<file path="src/rtl/mux64_scan_ctrl.sv">
// mux64_scan_ctrl
// Scan sequencer for a 64:1 bit multiplexer. On an accepted start it walks
// mux_sel through every enabled channel in ascending order, holds each select
// for SETTLE cycles, samples mux_out into snapshot, and closes the scan with
// a one-cycle done pulse.
//
// state  | meaning
// -------+---------------------------------------------------------------
// S_IDLE | waiting for start; outputs hold their last scan result
// S_WAIT | settling on the current channel, sampling on the last cycle
// S_DONE | one-cycle done pulse, then back to S_IDLE

module mux64_scan_ctrl #(
    parameter int unsigned SETTLE = 2
) (
    input  logic        clk,
    input  logic        rst,
    input  logic        start,
    input  logic [63:0] mask,
    input  logic        mux_out,
    output logic [5:0]  mux_sel,
    output logic [63:0] snapshot,
    output logic [6:0]  scan_cnt,
    output logic        busy,
    output logic        done
);

    typedef enum logic [1:0] {
        S_IDLE,
        S_WAIT,
        S_DONE
    } state_t;

    // The settle counter counts up from 0; the sample happens on the edge
    // where it reaches SETTLE-1, so SETTLE=1 samples on the first WAIT edge.
    localparam logic [3:0] SETTLE_LAST = 4'(SETTLE - 1);

    state_t      state;
    logic [63:0] mask_q;
    logic [3:0]  settle_cnt;

    logic [63:0] above_mask;
    logic        next_found;
    logic [5:0]  next_sel;
    logic [5:0]  first_sel;

    // Index of the lowest set bit; returns 0 for an all-zero vector, callers
    // qualify with a separate non-zero test.
    function automatic logic [5:0] lowest_set(input logic [63:0] v);
        logic [5:0] idx;
        idx = '0;
        for (int i = 63; i >= 0; i--) begin
            if (v[i]) idx = 6'(i);
        end
        return idx;
    endfunction

    // Next-channel search: latched mask with bits 0..mux_sel cleared, then a
    // priority encode. No wrap-around, so channel 63 leaves nothing above it.
    always_comb begin
        above_mask = mask_q & (({64{1'b1}} << mux_sel) << 1);
        next_found = |above_mask;
        next_sel   = lowest_set(above_mask);
        first_sel  = lowest_set(mask);
    end

    // Scan FSM with registered outputs.
    always_ff @(posedge clk or posedge rst) begin
        if (rst) begin
            state      <= S_IDLE;
            mask_q     <= '0;
            settle_cnt <= '0;
            mux_sel    <= '0;
            snapshot   <= '0;
            scan_cnt   <= '0;
            busy       <= 1'b0;
            done       <= 1'b0;
        end else begin
            case (state)
                S_IDLE: begin
                    done <= 1'b0;
                    if (start) begin
                        mask_q     <= mask;
                        snapshot   <= '0;
                        scan_cnt   <= '0;
                        settle_cnt <= '0;
                        if (|mask) begin
                            mux_sel <= first_sel;
                            busy    <= 1'b1;
                            state   <= S_WAIT;
                        end else begin
                            done  <= 1'b1;
                            state <= S_DONE;
                        end
                    end
                end

                S_WAIT: begin
                    if (settle_cnt == SETTLE_LAST) begin
                        snapshot[mux_sel] <= mux_out;
                        scan_cnt          <= scan_cnt + 7'd1;
                        settle_cnt        <= '0;
                        if (next_found) begin
                            mux_sel <= next_sel;
                        end else begin
                            busy  <= 1'b0;
                            done  <= 1'b1;
                            state <= S_DONE;
                        end
                    end else begin
                        settle_cnt <= settle_cnt + 4'd1;
                    end
                end

                S_DONE: begin
                    done  <= 1'b0;
                    state <= S_IDLE;
                end

                default: begin
                    busy  <= 1'b0;
                    done  <= 1'b0;
                    state <= S_IDLE;
                end
            endcase
        end
    end

endmodule

</file>
<file path="config.mk">
export PLATFORM = asap7
export DESIGN_NAME = mux64_scan_ctrl
export DESIGN_NICKNAME = d
export VERILOG_FILES = /design/src/rtl/mux64_scan_ctrl.sv
export SDC_FILE = /design/constraint.sdc
export NUM_CORES = 1
export LEC_CHECK = 0
export BUFFER_PORTS_ARGS = -buffer_cell BUFx3_ASAP7_75t_R
export CAP_MARGIN = 40
export CORE_MARGIN = 2.5
export CORE_UTILIZATION = 50
export CORNER = WC
export CTS_BUF_LIST = BUFx8_ASAP7_75t_R
export DETAILED_ROUTE_END_ITERATION = 7
export GPL_ROUTABILITY_DRIVEN = 1
export PLACE_DENSITY = 0.72
export SLEW_MARGIN = 10
export SYNTH_ARGS = -nofsm -noshare
export SYNTH_HDL_FRONTEND = slang
export SYNTH_SLANG_ARGS = --single-unit
</file>
<file path="constraint.sdc">
# times in ps, capacitances in fF
create_clock -name clk -period 1770 [get_ports clk]
set_input_delay 177 -clock clk [delete_from_list [all_inputs] [get_ports clk]]
set_output_delay 177 -clock clk [all_outputs]
set_load 0.5 [all_outputs]
</file>
== Yosys cells after proc, flatten, opt, wreduce, memory -nomap -nowiden ==
Index checks and enable logic that the tools add are counted.
Cells by class
  bitwise logic cells: 2
  order comparisons: 2
  eq/ne operators: 8
  $add $sub $neg: 2
  shifts and indexed selects: 1
  reduce and logical (&&, ||, !) cells: 12
  multiplexer cells: 160
Operators by type and width (number)
  6-bit 2-to-1 mux: 132
  64-bit 2-to-1 mux: 2
  64-bit case mux with 2 select lines: 1
  64-bit OR reduction: 2
  64-bit AND: 1
  64-bit bitwise mux: 1
  64-bit by 6-bit left shift with 63-bit output (first input constant): 1
  7-bit 2-to-1 mux: 2
  7-bit case mux with 2 select lines: 1
  6-bit case mux with 2 select lines: 1
  2-bit inequality test (second input constant): 5
  5-bit AND reduction: 2
  1-bit 2-to-1 mux: 9
  2-bit 2-to-1 mux: 4
  4-bit 2-to-1 mux: 2
  4-bit case mux with 2 select lines: 1
  7-bit by 1-bit adder with 7-bit output (second input constant): 1
  6-bit by 7-bit < comparator with 1-bit output (second input constant): 1
  1-bit demux with 6-bit select: 1
  6-bit by 1-bit greater-or-equal comparator with 1-bit output (second input constant): 1
  2-bit AND reduction: 3
  3-bit AND reduction: 2
  4-bit by 1-bit adder with 4-bit output (second input constant): 1
  4-bit by 1-bit == test with 1-bit output (second input constant): 1
  9 further kinds: 9
Word-level totals
  input port bits: 68
  register bits: 149
  output and inout bits: 79
  logic and storage cells: 195

== Logic depth before layout (Yosys ltp) ==
Gate-level depths: netlist of run 1.
  depth after elaboration: 69
  mapped depth: 17
  mapped depth without buffers: 15

== Worst setup path after synthesis of run 1 ==
No wires, ideal clock.
  path type: reg2reg
  start point: register mux_sel[5]
  end point: register mux_sel[0]
  required time: 1758.0 ps
  stages on the path, launching flop included: 17
  buffers on the path: 2
  setup slack: 991.9 ps
  setup time: 12.0 ps
  data arrival time: 766.2 ps
  period minus slack after synthesis: 778.1 ps
  cell sequence: DFFASRHQNx1 > BUFx3 > NOR2x1 > BUFx2 > AOI211x1 > INVx1 > AND4x1 > AOI21x1 > OR5x1 > AND4x1 > OR5x1 > OA211x2 > OA33x2 > OAI21x1 > AO32x1 > NOR2x1 > AO21x2
Between the ends
  cells in the longest elaborated chain, start to end: 69
  elaborated cells between the ends (all ways): 72
  classes of those cells: eq/ne: 1; shift: 1; mux: 67; bitwise: 1; reduce/logical: 2
RTL lines
  start, declared: RTL line 21  | output logic [5:0] mux_sel,
  start signal, assigned: RTL line 88  | mux_sel <= first_sel;
  start signal, assigned: RTL line 104  | mux_sel <= next_sel;
  64-bit by 6-bit left shift with 63-bit output (*): RTL line 61  | above_mask = mask_q & (({64{1'b1}} << mux_sel) << 1);
  64-bit AND (*): RTL line 61
  6-bit 2-to-1 mux (64 in series): RTL line 53  | if (v[i]) idx = 6'(i);
  6-bit 2-to-1 mux: RTL line 103  | if (next_found) begin
  6-bit 2-to-1 mux: RTL line 99  | if (settle_cnt == SETTLE_LAST) begin
  6-bit case mux with 2 select lines: RTL line 79  | case (state)
Mark *: on every way between the ends. The rest lies on a longest branch, timed or not. The select of a mux whose other input is x is not followed.
A chain may end at the register's enable or synchronous reset.

== Worst setup path after layout of run 1 ==
  start point: register mux_sel[3]
  end point: register mux_sel[0]
The elaborated chain is that of the path after synthesis.

==> results of run 1 <==
==> sequential cells by signal (all words and copies together) (netlist names) <==
signal and flops:
state 2, busy 1, mask_q 63, snapshot 64
done 1, mux_sel 6, settle_cnt 4, scan_cnt 7
==> per-stage QoR <==
| stage | hold slack (ps) | worst slack (ps) | cells | util |
|---|---|---|---|---|
| CTS | 87.2 | 836 | 1569 | 0.597 |
| global placement | 86.3 | 854 | 1537 | 0.577 |
| detailed placement | 87.3 | 845 | 1537 | 0.577 |
| global route | 89.9 | 803 | 1571 | 0.600 |
| finish | 85.7 | 828 | 1571 | 0.600 |
| floorplan | 80.7 | 886 | 1319 | - |
==> cell type report <==
class / count / area (sq um) / area share
multi-input combinational: 780 / 76.5 / 0.448
sequential: 148 / 56.1 / 0.328
timing repair buffer: 161 / 14.6 / 0.0856
inverter: 178 / 7.86 / 0.0460
tie: 148 / 6.47 / 0.0379
tap: 124 / 3.62 / 0.0212
clock buffer: 18 / 3.15 / 0.0184
clock inverter: 14 / 2.49 / 0.0146
==> worst paths after layout <==
path	startpoint	to	slack, ps	cells after the start
hold reg to reg	done$_DFFE_PP0P_	done$_DFFE_PP0P_	86	1
max in group asynchronous	rst	mask_q[16]$_DFFE_PP0P_	1415	3
setup reg to reg	mux_sel[3]$_DFFE_PP0P_	mux_sel[0]$_DFFE_PP0P_	828	16
hold / removal	done$_DFFE_PP0P_	done$_DFFE_PP0P_	86	1
setup / recovery	mux_sel[3]$_DFFE_PP0P_	mux_sel[0]$_DFFE_PP0P_	828	16
min in group asynchronous	rst	snapshot[1]$_DFFE_PP0P_	120	2
==> cells in the mapped netlist (9+ instances only) <==
cell type | count | share of area
AO21x1 | 226 | 0.14
OR3x1 | 42 | 0.025
OA211x2 | 31 | 0.025
DFFASRHQNx1 | 148 | 0.38
INVx1 | 176 | 0.053
BUFx2 | 55 | 0.027
OR2x2 | 30 | 0.018
NAND2x1 | 68 | 0.041
AND3x1 | 36 | 0.022
AND2x2 | 38 | 0.023
AO32x1 | 9 | 0.0072
AOI21x1 | 85 | 0.068
OAI21x1 | 21 | 0.017
NOR2x1 | 55 | 0.033
OA21x2 | 80 | 0.056
OR4x1 | 11 | 0.0077
==> per-layer routing <==
metal	routed length (um)	track usage	share of wire
M7	0	0	0
M6	0	0	0
M5	122	0.0213	0.032
M4	413	0.0284	0.11
M3	1880	0.185	0.49
M2	1420	0.216	0.37
==> power by group through the flow <==
| stage | combinational, mW | sequential (mW) | clock (mW) |
|---|---|---|---|
| 3_3_place_gp | 0.281 | 0.115 | 0 |
| 6_report | 0.291 | 0.114 | 0.0653 |
| 2_1_floorplan | 0.252 | 0.112 | 0 |
| 3_5_place_dp | 0.283 | 0.115 | 0 |
| 5_1_grt | 0.304 | 0.115 | 0.0676 |
| 4_1_cts | 0.284 | 0.114 | 0.0654 |
==> cell families (layout without fill, tap and decap cells) <==
family | Yosys count | count (layout)
AOI/OAI and AO/OA | 473 | 473
xor gates and xnor gates | 2 | 2
buffers and inverters | 243 | 371
DFF | 148 | 148
other | 1 | 148
and+or+nand+nor | 305 | 305
==> critical path, stage by stage (launching register included) <==
cell,delay [ps]
DFFASRHQNx1,86
BUFx2,93
NOR3x1,141
AO21x1,67
OA211x2,42
OA211x2,39
OR3x1,29
AOI21x1,19
OR5x1,72
AND4x1,30
OR5x1,69
OA211x2,58
OA33x2,61
OAI21x1,20
AO32x1,41
NOR2x1,17
AO21x2,43
==> impl_metrics.toml, run 1 <==
[routing]
drc_errors = 0
wl_per_cell_um = 2.44
wl_um = 3830
first_pass_iters = 4
num_vias = 11800
ant_nets = 0
via_per_inst = 7.49
drt_iter0_drc = 301

[final_layout]
nNetsFinal = 1502
drive_gt1_frac = 0.267
antennaDiodeCount = 0
design_area_sq_um = 171
final_cell_mix = "226 x AO21x1, 175 x INVx1, 148 x DFFASRHQNx1, 148 x TIEHIx1, 147 x BUFx3"
final_common_cell = "AO21x1"
fillers = 1621
syn2layout_area_growth_pct = 17.2

[sta]
slew-limit-headroom = 0.248
hold_viol = 0
setup_violations = 0
clock_skew_ps = 7.43
period_share = 0.532
worstMarginPinSlew_ps = 240
grt_setup_unrepaired = "false"
fin_crit_ps = 942
setup_tns_ps = 0
max_freq_mhz = 1060
slew_viol_final = 0

[global_route]
grt_pass1_wl_um = 5760
grt_pass1_vias = 10200
grt-ovfl-total = 0
grt_usage = 0.0926
grt_max_degree = 64

[power_and_ir_drop]
total_power_uw = 470
leakage_nw = 1820
clkPwrFrac = 0.139
power.internal_uw = 258
peakVddDrop_v = 0.000978
swShare = 0.447
combPwrFrac = 0.619
p_seq_frac = 0.243
power.switching_uw = 210
power_density_nw_per_um2 = 2750

[placement]
postPlaceCellArea_sq_um = 164
io_buffer_count = 146
globalplace.congestion = 0.602
dp_hpwl_um = 2940

[clock_tree]
clock_sinks = 148
clk_pin_slew_ps = 28
cts_buffers = 17
htree_levels = 4
cts-root-buf = "BUFx8"
clkLatencyLatePin_ps = 95
clockBufferDepth = 2
hold_buffers = 0
cts_setup_buffers = 0
cts_resized = 0
cts_tree = "done"

[yosys]
syn_inst = 1172
synth.distinct_cells = 39
yosys_warnings = 1
netlist_area_sq_um = 146
synth_flop_cell = "DFFASRHQNx1"
synth_comb_area_leader = "compound AO/OA/AOI/OAI gates"
synth_compound_area_frac = 0.332
seq_area_frac_synth = 0.385
synth_seq_cells = 148
synth_fa_ha_area_frac = 0
synth-simple-area-share = 0.191
synthXorXnorAreaFrac = 0.00220
synth_area_per_cell_sq_um = 0.124
synthArstFlopShare = 1.00

[floorplanning]
row_count = 62
dieWidth_um = 22.1
coreArea_sq_um = 285
die_y_um = 22.1
boundaryPins = 147
start_util = 0.512
design.die.area_sq_um = 487

[worst_setup_path]
worstPathArrival_ps = 1026
endpoint_kind = "register"
cp.required_ps = 1854
critical_path.max_fanout = 28
path_class = "register to register"
worstSetupStartpointType = "register"

[hold_path]
hold_path_class = "register to register"

[outcome]
status = "finished clean"

[job]
drv_cap = 0
No activity file was read; power rests on OpenSTA's default activity.
==> run 2, diff against run 1 <==
- PLACE_DENSITY: 0.72 -> 0.75
- clock period: 1770 -> 800 ps (I/O delays scaled with it)
==> run 2 against run 1 <==
Compared with the run above: combinational power rose by 130%; die area is the same; non-clock buffer count is 43 higher; first-iteration DRC count is 31% higher; maximum frequency up 19%; sequential share of layout area is 0.49 points lower; core utilization rose by 0.92 points; sequential power up 120%; sequential cell count unchanged; critical path type unchanged.
==> impl_metrics.toml, run 2 (synthesis gave the netlist of run 1 again) <==
[outcome]
status = "finished clean"

[power_and_ir_drop]
power_density_nw_per_um2 = 6100
leakage_nw = 1860
peakVddDrop_v = 0.00270

[hold_path]
hold_path_class = "primary input to register"

[worst_setup_path]
critPathMostFrequentCell = "OA211x2"
endpoint_kind = "register"
crit_buf_inv = 1
path_delay_family = "compound AO/OA/AOI/OAI gates"
cp.required_ps = 884
worstSetupStartpointType = "register"
path_class = "register to register"
worstPathArrival_ps = 873
cp_slowest_cell = "DFFASRHQNx1"
path_cells = "BUFx3 -> OR4x2 -> OAI21x1 -> OA211x2 -> OA211x2 -> OR3x1 -> AOI21x1 -> OR5x1 -> AND4x1 -> OR5x1 -> OA211x2 -> OA33x2 -> OAI21x1 -> AO32x1 -> NOR2x1 -> AO21x2"
max_stage_delay_ps = 107
critical_path.max_fanout = 3

[floorplanning]
dieWidth_um = 22.1
design.die.area_sq_um = 487
coreArea_sq_um = 285
start_util = 0.512
row_count = 62
boundaryPins = 147
die_y_um = 22.1

[final_layout]
drive_gt1_frac = 0.288
top_regs = "snapshot: 64 flops, mask_q: 63 flops, scan_cnt: 7 flops"
fillers = 1615
nNetsFinal = 1545
layout.cells.non_filler = 1614
syn2layout_area_growth_pct = 18.9
final_common_cell = "AO21x1"
fin_util = 0.609
largest_register_ff_count = 64
final_cell_mix = "226 x AO21x1, 175 x INVx1, 151 x BUFx3, 148 x DFFASRHQNx1, 148 x TIEHIx1"
regMostFlops = "snapshot"
antennaDiodeCount = 0
design_area_sq_um = 173

[routing]
wl_um = 3850
via_per_inst = 7.39
num_vias = 11900
wl_per_cell_um = 2.38
ant_nets = 0
drc_errors = 0
drt_iter0_drc = 395
first_pass_iters = 4

[sta]
worstMarginPinSlew_ps = 280
setup_violations = 0
max_freq_mhz = 1270
clock_skew_ps = 10.1
period_share = 0.986
fin_crit_ps = 789
grt_setup_unrepaired = "true"
slew-limit-headroom = 0.124
slew_viol_final = 0
hold_viol = 0

[placement]
io_buffer_count = 146
dp_hpwl_um = 2990
globalplace.congestion = 0.595
postPlaceCellArea_sq_um = 168
place_inst = 1579

[clock_tree]
cts_tree = "done"
cts_buffers = 17
clock_sinks = 148
htree_levels = 4
clockBufferDepth = 2
clkLatencyLatePin_ps = 96
clk_pin_slew_ps = 28
hold_buffers = 0
cts-root-buf = "BUFx8"

[job]
drv_cap = 0

[global_route]
grt_usage = 0.0926
grt_pass1_vias = 10600
grt_max_degree = 77
grt_pass1_wl_um = 5820
grt-ovfl-total = 0
run 2: cell types whose count changed in the layout (fill, tap and decap cells not counted), sizes merged:
cell,previous run,this run
INV,187,190
BUF,179,221
CKINVDC,5,3
run 2: per-layer routing:
metal / global-route usage / part of all wire / routed length, um / vias up
M1: - / - / - / 4440
M2: 0.213 / 0.36 / 1370 / 6493
M3: 0.186 / 0.48 / 1850 / 888
M4: 0.0309 / 0.13 / 502 / 102
M5: 0.0212 / 0.030 / 116 / 2
M6: 0 / 0 / 0 / 0
M7: 0 / 0 / 0 / -
run 2: area by class of cell:
type / count / area [sq um] / area share
inverter: 178 / 7.86 / 0.0453
tie: 148 / 6.47 / 0.0373
clock buffer: 17 / 2.97 / 0.0172
tap: 124 / 3.62 / 0.0209
timing repair buffer: 204 / 17.8 / 0.102
clock inverter: 15 / 2.13 / 0.0123
sequential: 148 / 56.1 / 0.324
multi-input combinational: 780 / 76.5 / 0.441
run 2: path summary, 6_finish.rpt:
path,endpoint,depth (start not counted),from,slack [ps]
worst min-delay path,mask_q[34]$_DFFE_PP0P_,2,mask[34],17
min in group asynchronous,snapshot[10]$_DFFE_PP0P_,2,rst,22
worst max register to register,mux_sel[0]$_DFFE_PP0P_,16,mux_sel[3]$_DFFE_PP0P_,11
worst min register to register,mask_q[35]$_DFFE_PP0P_,1,mask_q[35]$_DFFE_PP0P_,88
max in group asynchronous,mask_q[25]$_DFFE_PP0P_,3,rst,589
worst max-delay path,mux_sel[0]$_DFFE_PP0P_,16,mux_sel[3]$_DFFE_PP0P_,11
run 2: timing repair:
item | 4_1_cts | 5_1_grt
pin swaps | 0 | 12
endpoints found under the setup margin | 1 | 1
gates cloned | 0 | 1
resized for setup | 1 | 2
setup buffers | 0 | 2
run 2: per-stage QoR:
step | hold slack (ps) | TNS (ps) | power [mW] | setup WS (ps)
2_1_floorplan | 80.7 | 0 | 0.804 | 12.7
3_3_place_gp | 86.0 | 0 | 0.904 | 1.69
3_5_place_dp | 87.4 | -7.38 | 0.910 | -7.38
6_report | 17.0 | 0 | 1.06 | 11.2
4_1_cts | 15.9 | 0 | 1.05 | 7.40
5_1_grt | 13.8 | -7.80 | 1.09 | -7.80
run 2: where the power goes:
group          internal, mW  switching [mW]
Sequential            0.213          0.0381
Combinational         0.305           0.359
Clock                0.0653          0.0756
==> run 3, diff against run 2 <==
- REMOVE_ABC_BUFFERS: unset -> 1
==> run 3 against run 2 <==
Compared with the run above: first-iteration DRC count down 5.8%; core utilization up 0.18 points; clock skew down 3.1 ps; largest cell class unchanged; worst setup slack worse by 8.9 ps; die area unchanged; global-route usage about the same.
==> impl_metrics.toml, run 3 (synthesis gave the netlist of run 1 again) <==
[sta]
setup_violations = 0
hold_viol = 0
timing.hold.ws_ps = 11.8
slew_viol_final = 0
max_freq_mhz = 1250
setup_tns_ps = 0
period_share = 0.997
grt_setup_unrepaired = "true"
slew-limit-headroom = 0.246
clock_skew_ps = 7.01
worstMarginPinSlew_ps = 241
fin_crit_ps = 798

[worst_setup_path]
worstSetupStartpointType = "register"
path_class = "register to register"
critical_path.max_fanout = 7
worstPathArrival_ps = 884
timing.rr.start = "mux_sel[2]$_DFFE_PP0P_"
endpoint_kind = "register"
cp.required_ps = 887
cp-startpoint = "mux_sel[2]$_DFFE_PP0P_"

[power_and_ir_drop]
power_density_nw_per_um2 = 6110
peakVddDrop_v = 0.00276
leakage_nw = 1880

[floorplanning]
design.die.area_sq_um = 487
dieWidth_um = 22.1
die_y_um = 22.1
start_util = 0.512
row_count = 62
coreArea_sq_um = 285
boundaryPins = 147

[clock_tree]
htree_levels = 4
clk_pin_slew_ps = 28
clock_sinks = 148
cts_tree = "done"
clockBufferDepth = 2
cts-root-buf = "BUFx8"
cts_buffers = 17
clkLatencyLatePin_ps = 95
hold_buffers = 0

[final_layout]
nNetsFinal = 1546
drive_gt1_frac = 0.289
layout.cells.non_filler = 1615
regMostFlops = "snapshot"
top_regs = "snapshot: 64 flops, mask_q: 63 flops, scan_cnt: 7 flops"
final_cell_mix = "226 x AO21x1, 175 x INVx1, 150 x BUFx3, 148 x DFFASRHQNx1, 148 x TIEHIx1"
design_area_sq_um = 174
fillers = 1561
largest_register_ff_count = 64
final_common_cell = "AO21x1"
antennaDiodeCount = 0
fin_util = 0.611
syn2layout_area_growth_pct = 19.3

[placement]
globalplace.congestion = 0.599
dp_hpwl_um = 2990
postPlaceCellArea_sq_um = 168
io_buffer_count = 146
place_inst = 1574

[routing]
via_per_inst = 7.37
drc_errors = 0
num_vias = 11900
wl_um = 3800
ant_nets = 0
wl_per_cell_um = 2.35
drt_iter0_drc = 372
first_pass_iters = 4

[hold_path]
hold_path_class = "primary input to asynchronous set/reset pin"

[global_route]
grt_usage = 0.0924
grt_pass1_vias = 10700
grt_pass1_wl_um = 5810
grt_max_degree = 87
grt-ovfl-total = 0

[job]
drv_cap = 0

[outcome]
status = "finished clean"
run 3: changes by cell type in the layout (fill, tap and decap cells not counted), sizes merged:
cell,previous run,this run
BUF,221,222
run 3: cell type report:
| cell class | instances | area (sq um) | area share |
|---|---|---|---|
| clock buffer | 17 | 2.97 | 0.0171 |
| tie | 148 | 6.47 | 0.0372 |
| clock inverter | 15 | 2.13 | 0.0122 |
| sequential | 148 | 56.1 | 0.323 |
| multi-input combinational | 780 | 76.5 | 0.440 |
| inverter | 178 | 7.86 | 0.0452 |
| tap | 124 | 3.62 | 0.0208 |
| timing repair buffer | 205 | 18.2 | 0.105 |
run 3: power by group:
part | internal (mW) | switching (mW)
Clock | 0.0653 | 0.0752
Combinational | 0.307 | 0.362
Sequential | 0.213 | 0.0383
run 3: per-stage QoR:
step           setup slack (ps)  total power, mW
5_1_grt                   -8.67             1.10
2_1_floorplan              -671            0.788
6_report                   2.31             1.06
3_3_place_gp               9.83            0.901
4_1_cts                    3.12             1.05
3_5_place_dp               4.00            0.907
run 3: worst max-delay path: stages, from the launching register on:
cell	delay (ps)
DFFASRHQNx1	118
BUFx6f	46
BUFx2	32
OAI21x1	16
AO21x1	41
AO32x1	41
OA211x2	40
OR3x1	29
AOI21x1	19
OR5x1	73
AND4x1	30
OR5x1	68
OA211x2	56
OA33x2	60
OAI21x1	19
AO32x1	39
NOR2x1	18
AO21x2	40
run 3: timing repair:
action                     4_1_cts  5_1_grt
gates resized for setup          0        3
setup endpoints to repair        1        1
setup buffers                    1        6
cloned                           0        1
pin swaps                        0        9
run 3: worst paths after layout:
kind / end / slack, ps / cells after the start
hold reg to reg: done$_DFFE_PP0P_ / 85 / 1
max in group asynchronous: mask_q[28]$_DFFE_PP0P_ / 574 / 4
setup / recovery: mux_sel[0]$_DFFE_PP0P_ / 2 / 17
setup reg to reg: mux_sel[0]$_DFFE_PP0P_ / 2 / 17
hold / removal: snapshot[49]$_DFFE_PP0P_ / 12 / 2
min in group clk: mask_q[42]$_DFFE_PP0P_ / 18 / 2
run 3: layer usage:
| layer | part of all wire | routed length [um] | GRT usage |
|---|---|---|---|
| M7 | 0 | 0 | 0 |
| M6 | 0 | 0 | 0 |
| M5 | 0.037 | 142 | 0.0249 |
| M4 | 0.12 | 468 | 0.0318 |
| M3 | 0.49 | 1850 | 0.186 |
| M2 | 0.35 | 1340 | 0.208 |
